**config.mk**
```make
export PLATFORM = asap7
export DESIGN_NAME = mem_arbiter
export DESIGN_NICKNAME = d
export VERILOG_FILES = /design/src/rtl/mem_arbiter_types_pkg.sv /design/src/rtl/mem_arbiter.sv
export SDC_FILE = /design/constraint.sdc
export NUM_CORES = 1
export LEC_CHECK = 0
export ABC_AREA = 1
export BUFFER_PORTS_ARGS = -buffer_cell BUFx4_ASAP7_75t_R
export CORE_ASPECT_RATIO = 1.2
export CORE_MARGIN = 1
export CORE_UTILIZATION = 35
export CORNER = BC
export DETAILED_ROUTE_END_ITERATION = 16
export GPL_ROUTABILITY_DRIVEN = 0
export SLEW_MARGIN = 20
export SYNTH_ARGS = -nofsm -noshare
export SYNTH_HDL_FRONTEND = slang
export SYNTH_SLANG_ARGS = --single-unit
export TNS_END_PERCENT = 5
```
**constraint.sdc**
```tcl
# times in ps, capacitances in fF
create_clock -name CLK -period 170 [get_ports CLK]
set_input_delay 8.5 -clock CLK [delete_from_list [all_inputs] [get_ports CLK]]
set_output_delay 8.5 -clock CLK [all_outputs]
set_load 10 [all_outputs]
```
**src/rtl/mem_arbiter_types_pkg.sv**
```systemverilog
// Types and defaults for the shared-RAM arbiter.
package mem_arbiter_types_pkg;

  typedef enum logic [1:0] {IDLE, DSERV, ISERV} arb_state_t;
  typedef enum logic {OP_READ, OP_WRITE} mem_op_t;

  localparam int unsigned STARVE_MAX_DEFAULT = 4;

endpackage

```
**src/rtl/mem_arbiter.sv**
```systemverilog
// Arbitrates the single RAM port between instruction fetch and data accesses.
// Data wins by default; a starvation counter forces a fetch after STARVE_MAX data grants.
module mem_arbiter
  import mem_arbiter_types_pkg::*;
#(
  parameter int unsigned ADDR_W     = 32,
  parameter int unsigned DATA_W     = 32,
  parameter int unsigned STARVE_MAX = STARVE_MAX_DEFAULT
) (
  input  logic              CLK,
  input  logic              RST,
  input  logic              iREN,
  input  logic [ADDR_W-1:0] iaddr,
  output logic              ihit,
  output logic [DATA_W-1:0] iload,
  input  logic              dREN,
  input  logic              dWEN,
  input  logic [ADDR_W-1:0] daddr,
  input  logic [DATA_W-1:0] dstore,
  output logic              dhit,
  output logic [DATA_W-1:0] dload,
  output logic              ram_ren,
  output logic              ram_wen,
  output logic [ADDR_W-1:0] ram_addr,
  output logic [DATA_W-1:0] ram_store,
  input  logic [DATA_W-1:0] ram_load,
  input  logic              ram_ready,
  output logic              busy
);

  localparam int unsigned CntW = $clog2(STARVE_MAX + 1);

  arb_state_t        state_q, state_d;
  logic [CntW-1:0]   starve_q, starve_d;
  logic [ADDR_W-1:0] addr_q, addr_d;
  logic [DATA_W-1:0] store_q, store_d;
  mem_op_t           op_q, op_d;
  logic              d_req;
  logic              starve_ok;
  logic              active;

  always_ff @(posedge CLK or posedge RST) begin
    if (RST) begin
      state_q  <= IDLE;
      starve_q <= '0;
      addr_q   <= '0;
      store_q  <= '0;
      op_q     <= OP_READ;
    end else begin
      state_q  <= state_d;
      starve_q <= starve_d;
      addr_q   <= addr_d;
      store_q  <= store_d;
      op_q     <= op_d;
    end
  end

  always_comb begin
    state_d   = state_q;
    starve_d  = starve_q;
    addr_d    = addr_q;
    store_d   = store_q;
    op_d      = op_q;
    d_req     = dREN | dWEN;
    starve_ok = starve_q < CntW'(STARVE_MAX);
    unique case (state_q)
      IDLE: begin
        if (d_req && (!iREN || starve_ok)) begin
          state_d = DSERV;
          addr_d  = daddr;
          store_d = dstore;
          op_d    = dWEN ? OP_WRITE : OP_READ;
          // Count only data grants that made a waiting fetch wait longer.
          if (!iREN) begin
            starve_d = '0;
          end else if (starve_ok) begin
            starve_d = starve_q + 1'b1;
          end
        end else if (iREN) begin
          state_d  = ISERV;
          addr_d   = iaddr;
          store_d  = '0;
          op_d     = OP_READ;
          starve_d = '0;
        end
      end
      DSERV, ISERV: begin
        if (ram_ready) begin
          state_d = IDLE;
        end
      end
      default: state_d = IDLE;
    endcase
  end

  // RAM side is driven only from latched state so requester churn cannot disturb an access.
  always_comb begin
    active    = state_q != IDLE;
    busy      = active;
    ihit      = (state_q == ISERV) && ram_ready;
    dhit      = (state_q == DSERV) && ram_ready;
    ram_ren   = (state_q == ISERV) || ((state_q == DSERV) && (op_q == OP_READ));
    ram_wen   = (state_q == DSERV) && (op_q == OP_WRITE);
    ram_addr  = active ? addr_q : '0;
    ram_store = (state_q == DSERV) ? store_q : '0;
    iload     = ihit ? ram_load : '0;
    dload     = (dhit && (op_q == OP_READ)) ? ram_load : '0;
  end

endmodule

```
==> flow_summary_export.csv, run 1 <==
group,metric,value,unit
cells_and_area,utilization,0.681,
cells_and_area,fin_area,145,µm²
floorplan,io-pin-count,267,
floorplan,die-height,18.1,µm
floorplan,initial_utilization,0.354,
placed_design,place_hpwl,1660,µm
power,power.density,49100,mW/mm²
synthesis,synth.top_cell.area_share,0.352,
floorplan,core,212,µm²
hold_path,holdPathStages,5,
timing,fin_skew,2.73,ps
timing,fmax,4760,MHz
worst_setup_path,rr_startpoint,"state_q[1]",
grt,grt_max_degree,37,
synthesis,yosysSeqAreaShare,0.352,
clock_network,clk_path_buf_depth,2,
worst_setup_path,cp_max_fo,11,
floorplan,dieArea,278,µm²
synthesis,netlist_instances,645,
worst_setup_path,reg2reg_slack,-30,ps
timing,fin_crit,210,ps
floorplan,row_count,59,
synthesis,synth_area_per_cell,0.117,µm²
timing,worst_pin_slew,77.3,ps
grt,grt_pass1_vias,7709,
clock_network,clkSinkCount,70,
power,ir_drop,0.0135,V
synthesis,synthTopCellsByArea,"DFFASRHQNx1, OAI21x1, AND3x1",
status,status,"finished with violations",
synthesis,syn_area,75.3,µm²
drt,drc_errors,0,
grt,grt_pass1_wl,3840,µm
cells_and_area,drive_gt1_frac,0.552,
synthesis,synth.distinct_cells,17,
cells_and_area,final_cell_mix,"BUFx2, OAI21x1, BUFx4",
power,p_total,0.00710,W
timing,hold_violations,0,
clock_network,htreeDepth,3,
synthesis,yosysWarnings,1,
drt,route.vias.total,7850,
placed_design,port_buffers,266,
drt,drtPass1Iterations,3,
clock_network,path_clk_slew,18,ps
hold_path,worstHoldStart,"daddr[14]",
synthesis,ys_ff_latch,70,
timing,slew_headroom,0.758,
worst_setup_path,arrival,202,ps
hold_path,min_path_type,"input pin to register",
drt,drtAntennaViolNets,0,
timing,setup_violations,199,
worst_setup_path,critPathCaptureType,"output pin",
drt,first_iter_violations,107,
placed_design,place_ws,1.47,ps
drt,routed_wl,2490,µm
status,violations,"setup timing",
cells_and_area,antenna_cells,0,
worst_setup_path,r2r_end,"store_q[22]",
synthesis,yosys.area.top_type,"DFFASRHQNx1",
cells_and_area,fin_nets,1382,
timing,rsz0062_at_grt,"yes",
worst_setup_path,path_class,"register to output pin",
timing,timing.final.max_slew_violations,0,
floorplan,fp.dieW,15.4,µm
timing,fin_crit_sh,1.24,
cells_and_area,layout_commonest_cell,"BUFx2",
worst_setup_path,reg2reg_depth,9,
timing,finalWorstSetupSlack,-40.2,ps
clock_network,cts_tree,"built",
cells_and_area,area_growth,92.0,%
clock_network,root_buffer,"BUFx4",
clock_network,cts_buffers,9,
power,leakage,95.9,nW
flow_run,cap_violations,0,
placed_design,place_area,112,µm²
drt,wire_per_inst,1.82,µm
clock_network,clk_latency,47,ps
grt,grt_overflow,0,
hold_path,holdPathEnd,"addr_q[14]",
drt,detail_route.vias_per_cell,5.73,
worst_setup_path,critPathRequiredTime,162,ps
grt,grtUsageTotal,0.108,
worst_setup_path,start_kind,"register",
==> power by group <==
group	switching [W]	internal, W	leakage [nW]
Sequential	0.000103	0.00106	8.03
Clock	0.000242	0.000227	1.43
Combinational	0.00309	0.00238	86.4
Total	0.00343	0.00366	95.9
==> worst max-delay path, stage by stage, from the launching register on <==
cell and delay [ps]:
DFFASRHQNx1 49, BUFx6f 20, AND3x4 25, BUFx6f 17
AND3x2 23, BUFx6f 16
==> kinds of logic after synthesis <==
logic type | count (synthesis) | share of synthesized area
buf+inv | 188 | 0.130
simple gates | 217 | 0.256
compound gates | 169 | 0.261
flops | 70 | 0.352
other cells | 1 | 0.000581
==> metal layers <==
metal	part of all wire	GRT usage	routed length [µm]	vias to the layer above
M7	0	0	0	-
M6	0	0	0	0
M5	0.045	0.0360	112	0
M4	0.090	0.0347	223	121
M3	0.53	0.241	1330	449
M2	0.33	0.210	828	4153
M1	-	-	-	3127
==> through the flow <==
| stage | cells | hold slack, ps | TNS [ps] |
|---|---|---|---|
| 2_1_floorplan | 714 | 9.09 | -230 |
| 3_3_place_gp | 1092 | 23.3 | 0 |
| 3_5_place_dp | 1092 | 23.2 | 0 |
| 4_1_cts | 1360 | -10.5 | -5117 |
| 5_1_grt | 1371 | 0.0186 | -6150 |
| 6_report | 1371 | 1.91 | -4892 |
==> synthesized netlist by cell type <==
master       number
OAI21x1         161
INVx1           135
AND3x1           70
DFFASRHQNx1      70
AND2x2           65
BUFx2            44
NOR2x1           39
NAND2x1          38
BUFx3             6
AOI21x1           5
AO21x1            3
INVx2             3
NAND2x2           2
NAND3x1           1
NOR2x2            1
NOR3x1            1
TIEHIx1           1
==> worst max path at each step <==
stage               startpoint           end  slack [ps]  cells past startpoint
floorplan           state_q[1]     iload[10]          -6                      5
global placement    state_q[1]      dload[8]           2                      5
detailed placement  state_q[1]      dload[8]           1                      5
CTS                 state_q[1]     dload[17]         -40                      5
global route        state_q[1]  ram_addr[30]         -47                      6
finish              state_q[1]     dload[15]         -40                      5
==> what timing repair did <==
item | CTS | global route
gates cloned | 10 | 0
hold endpoints to repair | 79 | 11
setup buffers | 15 | 0
resized for setup | 229 | 106
pin swaps | 7 | 26
endpoints found under the setup margin | 144 | 202
hold buffers | 227 | 11
==> area by class of cell <==
cell class	count	area [µm²]
Multi-Input combinational cell	387	42.5
Inverter	138	6.09
Tie cell	70	3.06
Clock buffer	12	1.46
Timing Repair Buffer	572	61.2
Fill cell	1087	67.9
Clock inverter	4	0.335
Tap cell	118	3.44
Sequential cell	70	26.5
==> flip-flops by register name, summed over array words and instances (netlist names) <==
register / cells
starve_q: 3
op_q: 1
state_q: 2
store_q: 32
addr_q: 32
Note: power is estimated with default switching activity, not from simulation.
==> inputs of run 2 (changes only) <==
Settings changed: CORE_UTILIZATION 35 to 30.
==> run 2 against run 1 <==
Compared with the run above: the flow still finishes with violations (setup timing); design area grew 1.8%; routed wire length shrank 0.44%; final cell count grew 2.0%; via count shrank 1.0%; clock power grew 2%; first-iteration DRC count shrank 31%; critical path type unchanged.
==> flow_summary_export.csv, run 2 (synthesis gave the netlist of run 1 again) <==
group,metric,value,unit
placed_design,place_hpwl,1650,µm
clock_network,path_clk_slew,19,ps
cells_and_area,fin_nets,1401,
floorplan,core,245,µm²
worst_setup_path,cp_max_fo,7,
timing,fmax,4860,MHz
timing,fin_crit_sh,1.21,
floorplan,die-height,19.4,µm
drt,drc_errors,0,
cells_and_area,final_cell_mix,"BUFx2, OAI21x1, BUFx4",
floorplan,io-pin-count,267,
worst_setup_path,arrival,197,ps
floorplan,row_count,63,
clock_network,htreeDepth,3,
placed_design,port_buffers,266,
timing,rsz0062_at_grt,"yes",
hold_path,worstHoldStart,"dstore[16]",
timing,fin_setup_tns,-4322,ps
clock_network,cts_buffers,9,
drt,routed_wl,2480,µm
worst_setup_path,crit_family,"buffers and inverters",
floorplan,dieArea,319,µm²
cells_and_area,layout_commonest_cell,"BUFx2",
drt,dr_wl_m3,1250,µm
timing,finalWorstSetupSlack,-35.7,ps
worst_setup_path,critPathRequiredTime,162,ps
drt,first_iter_violations,74,
drt,wl_m4,265,µm
hold_path,holdPathEnd,"store_q[16]",
power,ir_drop,0.0180,V
worst_setup_path,critPathMaxStageDelay,50,ps
status,violations,"setup timing",
status,status,"finished with violations",
timing,worst_pin_slew,96.2,ps
worst_setup_path,path_cells,"BUFx6f, NAND2x2, BUFx6f, BUFx12f, AND2x4, BUFx12f",
cells_and_area,utilization,0.600,
worst_setup_path,critPathCaptureType,"output pin",
grt,grt_max_degree,36,
drt,routed.top_layer,"M5",
power,leakage,98.0,nW
timing,setup_violations,161,
floorplan,initial_utilization,0.307,
cells_and_area,drive_gt1_frac,0.560,
grt,grt_pass1_vias,7820,
worst_setup_path,start_kind,"register",
timing,fin_skew,2.85,ps
cells_and_area,reg.largest.list,"addr_q (32), store_q (32), starve_q (3)",
worst_setup_path,slowest_stage,"DFFASRHQNx1",
drt,drtAntennaViolNets,0,
clock_network,clk_path_buf_depth,2,
drt,wire_per_inst,1.77,µm
grt,grt_overflow,0,
timing,timing.final.max_slew_violations,0,
clock_network,cts_tree,"built",
timing,slew_headroom,0.699,
worst_setup_path,path_class,"register to output pin",
grt,grt_pass1_wl,3860,µm
clock_network,clk_latency,48,ps
worst_setup_path,startpoint,"state_q[0]",
worst_setup_path,crit_buf_inv,4,
drt,m2Wirelength,840,µm
cells_and_area,antenna_cells,0,
power,power.density,49400,mW/mm²
cells_and_area,fillers,1187,
grt,grtUsageTotal,0.0954,
worst_setup_path,r2r_end,"store_q[13]",
worst_setup_path,reg2reg_slack,-24,ps
clock_network,clkSinkCount,70,
cells_and_area,area_growth,95.4,%
timing,fin_crit,206,ps
clock_network,root_buffer,"BUFx4",
drt,route.vias.total,7771,
worst_setup_path,rr_startpoint,"state_q[0]",
flow_run,cap_violations,0,
drt,detail_route.vias_per_cell,5.56,
worst_setup_path,reg2reg_depth,9,
floorplan,fp.dieW,16.5,µm
hold_path,min_path_type,"input pin to register",
hold_path,holdPathStages,5,
timing,hold_violations,0,
drt,drtPass1Iterations,4,
## run 2: cell types whose count changed in the layout (fill, tap and decap cells not counted), moves of 2 or more
cell and change:
AND2x2 -4, AND2x4 +4, AND3x2 +3, AND3x4 -4, BUFx12f +8, BUFx2 +20
BUFx4 -5, BUFx6f -5, INVx5 +2
## run 2: worst reg2reg max path: stages, from the launching register on
cell and delay (ps):
DFFASRHQNx1 50, BUFx6f 20, NAND2x2 12, BUFx6f 18, BUFx6f 18, BUFx6f 14
BUFx12f 13, BUFx12f 18, OAI21x1 11, OAI21x1 7
## run 2: final cells by class
class / instances / area, µm² / area share
Inverter: 138 / 6.11 / 0.0415
Clock buffer: 11 / 1.39 / 0.00941
Clock inverter: 5 / 0.467 / 0.00317
Timing Repair Buffer: 591 / 63.6 / 0.432
Tie cell: 70 / 3.06 / 0.0208
Sequential cell: 70 / 26.5 / 0.180
Multi-Input combinational cell: 387 / 42.3 / 0.288
Tap cell: 126 / 3.67 / 0.0250
## run 2: power breakdown
part           total (W)  leakage, nW  internal (W)  switching (W)
clock           0.000478         1.50      0.000226       0.000252
combinational    0.00564         88.5       0.00251        0.00313
sequential       0.00115         8.03       0.00106      0.0000955
total            0.00727         98.0       0.00379        0.00348
## run 2: layer usage
| layer | vias up | global-route usage |
|---|---|---|
| M1 | 3165 | - |
| M4 | 127 | 0.0359 |
| M3 | 392 | 0.209 |
| M2 | 4087 | 0.188 |
| M5 | 0 | 0.0307 |
| M6 | 0 | 0 |
| M7 | - | 0 |
## run 2: what timing repair did
action | in CTS | in global routing
cloned | 8 | 0
setup buffers | 18 | 0
pin swaps | 27 | 15
setup endpoints to repair | 159 | 188
hold buffers | 229 | 30
gates resized for setup | 349 | 7
hold endpoints to repair | 88 | 14
## run 2: how the worst max path moves through the flow
stage	slack, ps	cells past startpoint	end
global route	-47	6	ram_addr[24]
CTS	-41	5	ram_addr[13]
detailed placement	0.9	6	addr_q[19]
finish	-36	6	ram_addr[24]
global placement	0.2	6	addr_q[22]
floorplan	-6	5	iload[10]
## run 2: metrics by stage
| stage | instance area (µm²) | hold WS [ps] | setup slack (ps) | power [W] | cells |
|---|---|---|---|---|---|
| 2_1_floorplan | 79.9 | 9.09 | -5.89 | 0.00451 | 714 |
| 6_report | 147 | 3.82 | -35.7 | 0.00727 | 1398 |
| 4_1_cts | 145 | -14.1 | -40.7 | 0.00727 | 1368 |
| 3_5_place_dp | 112 | 27.2 | 0.934 | 0.00557 | 1097 |
| 5_1_grt | 147 | 0.0476 | -46.6 | 0.00749 | 1398 |
| 3_3_place_gp | 112 | 27.0 | 0.171 | 0.00556 | 1097 |
==> inputs of run 3 (changes only) <==
Settings changed: SETUP_SLACK_MARGIN set to 15.0.
==> run 3 against run 2 <==
Compared with the run above: routed wire length up 4.6%; the flow still finishes with violations (setup timing); total power rose by 0.10%; clock skew rose by 0.31 ps; global-route usage shrank 0.093 points; critical path type unchanged.
==> flow_summary_export.csv, run 3 (synthesis gave the netlist of run 1 again) <==
group,metric,value,unit
grt,grt_pass1_vias,7833,
worst_setup_path,critPathRequiredTime,162,ps
clock_network,cts_tree,"built",
drt,first_iter_violations,61,
floorplan,dieArea,319,µm²
clock_network,path_clk_slew,18,ps
cells_and_area,reg.largest.list,"addr_q (32), store_q (32), starve_q (3)",
worst_setup_path,critPathMaxStageDelay,44,ps
floorplan,initial_utilization,0.307,
cells_and_area,final_cell_mix,"BUFx2, BUFx4, OAI21x1",
timing,fin_setup_tns,-5099,ps
cells_and_area,multi_input_area,46.4,µm²
power,leakage,106,nW
cells_and_area,antenna_cells,0,
clock_network,htreeDepth,3,
worst_setup_path,critPathCaptureType,"output pin",
floorplan,core,245,µm²
status,status,"finished with violations",
timing,hold_violations,0,
cells_and_area,layout_commonest_cell,"BUFx2",
timing,fin_crit_sh,1.24,
timing,slew_headroom,0.702,
clock_network,root_buffer,"BUFx4",
worst_setup_path,path_common_cell,"BUFx6f",
worst_setup_path,arrival,202,ps
cells_and_area,fin_area,153,µm²
cells_and_area,drive_gt1_frac,0.581,
drt,wire_per_inst,1.85,µm
cells_and_area,register_area,26.5,µm²
status,violations,"setup timing",
clock_network,clk_latency,48,ps
hold_path,min_path_type,"input pin to register",
power,power.density,47500,mW/mm²
cells_and_area,area_growth,103,%
grt,grt_max_degree,33,
timing,finalWorstSetupSlack,-40.8,ps
clock_network,clk_path_buf_depth,2,
hold_path,holdPathStages,6,
timing,timing.final.max_slew_violations,0,
timing,setup_violations,179,
timing,rsz0062_at_grt,"yes",
timing,fin_crit,211,ps
grt,grt_overflow,0,
timing,worst_pin_slew,95.3,ps
timing,fin_skew,3.17,ps
flow_run,cap_violations,0,
placed_design,place_hpwl,1740,µm
placed_design,port_buffers,266,
drt,routed_wl,2590,µm
grt,grt_pass1_wl,3820,µm
drt,detail_route.vias_per_cell,5.66,
floorplan,die-height,19.4,µm
drt,route.vias.total,7956,
drt,drc_errors,0,
clock_network,cts_buffers,9,
cells_and_area,fillers,1183,
placed_design,place_area,117,µm²
timing,fmax,4740,MHz
drt,drtPass1Iterations,4,
power,ir_drop,0.0189,V
grt,grtUsageTotal,0.0945,
worst_setup_path,slowest_stage,"DFFASRHQNx1",
worst_setup_path,start_kind,"register",
floorplan,fp.dieW,16.5,µm
worst_setup_path,reg2reg_depth,8,
floorplan,io-pin-count,267,
worst_setup_path,path_class,"register to output pin",
worst_setup_path,path_cells,"BUFx6f, INVx4, AND3x4, BUFx6f, AND3x1, BUFx6f",
cells_and_area,fin_nets,1408,
clock_network,clkSinkCount,70,
drt,drtAntennaViolNets,0,
worst_setup_path,cp_max_fo,8,
floorplan,row_count,63,
timing,hold_ws,1.88,ps
[run 3: cell count changes in the layout (fill, tap and decap cells not counted), sizes merged]
cell   before  now
BUF       602  611
INV       143  141
AND3       70   71
NAND2      41   40
[run 3: routing by layer]
metal	track usage	vias up	routed length [µm]
M2	0.191	4211	883
M7	0	-	0
M4	0.0343	121	256
M5	0.0312	2	125
M6	0	0	0
M1	-	3180	-
M3	0.203	442	1330
[run 3: worst max-delay path: cells and delay by family, from the launching register on]
kind | cells | cell delay, ps
buffers and inverters | 4 | 60
and+or+nand+nor | 2 | 44
DFF | 1 | 44
[run 3: metrics by stage]
step | total power (W) | worst slack (ps) | utilization | instances
floorplan | 0.00460 | 10.0 | - | 714
global placement | 0.00569 | 0.672 | 0.476 | 1106
detailed placement | 0.00570 | -1.93 | 0.476 | 1106
CTS | 0.00665 | -41.8 | 0.587 | 1352
global route | 0.00750 | -49.4 | 0.625 | 1405
finish | 0.00728 | -40.8 | 0.625 | 1405
[run 3: power by group]
part           leakage [nW]  internal [W]  switching, W
combinational          95.9       0.00244       0.00316
clock                  1.72      0.000282      0.000244
sequential             8.03       0.00106     0.0000947
[run 3: cell type report]
| cell class | instances | area share |
|---|---|---|
| repair buffers | 598 | 0.426 |
| multi-input cells | 387 | 0.303 |
| clock inverters | 3 | 0.00171 |
| inverters | 138 | 0.0404 |
| tie cells | 70 | 0.0200 |
| flip-flops and latches | 70 | 0.173 |
| clock buffers | 13 | 0.0117 |
| well taps | 126 | 0.0240 |
[run 3: path summary, 6_finish.rpt]
path,start,to,slack (ps)
setup / recovery,state_q[0],dload[0],-41
hold / removal,iaddr[2],addr_q[2],2
setup reg to reg,state_q[0],addr_q[7],-37
hold reg to reg,addr_q[7],addr_q[7],44
max in group asynchronous,RST,addr_q[23],136
min in group asynchronous,RST,addr_q[0],6
[run 3: repair_timing]
action,4_1_cts,5_1_grt
setup buffers,3,17
resized for setup,222,99
endpoints found under the hold margin,80,26
pin swaps,50,46
hold buffers,226,32
cloned,1,4
endpoints found under the setup margin,200,199
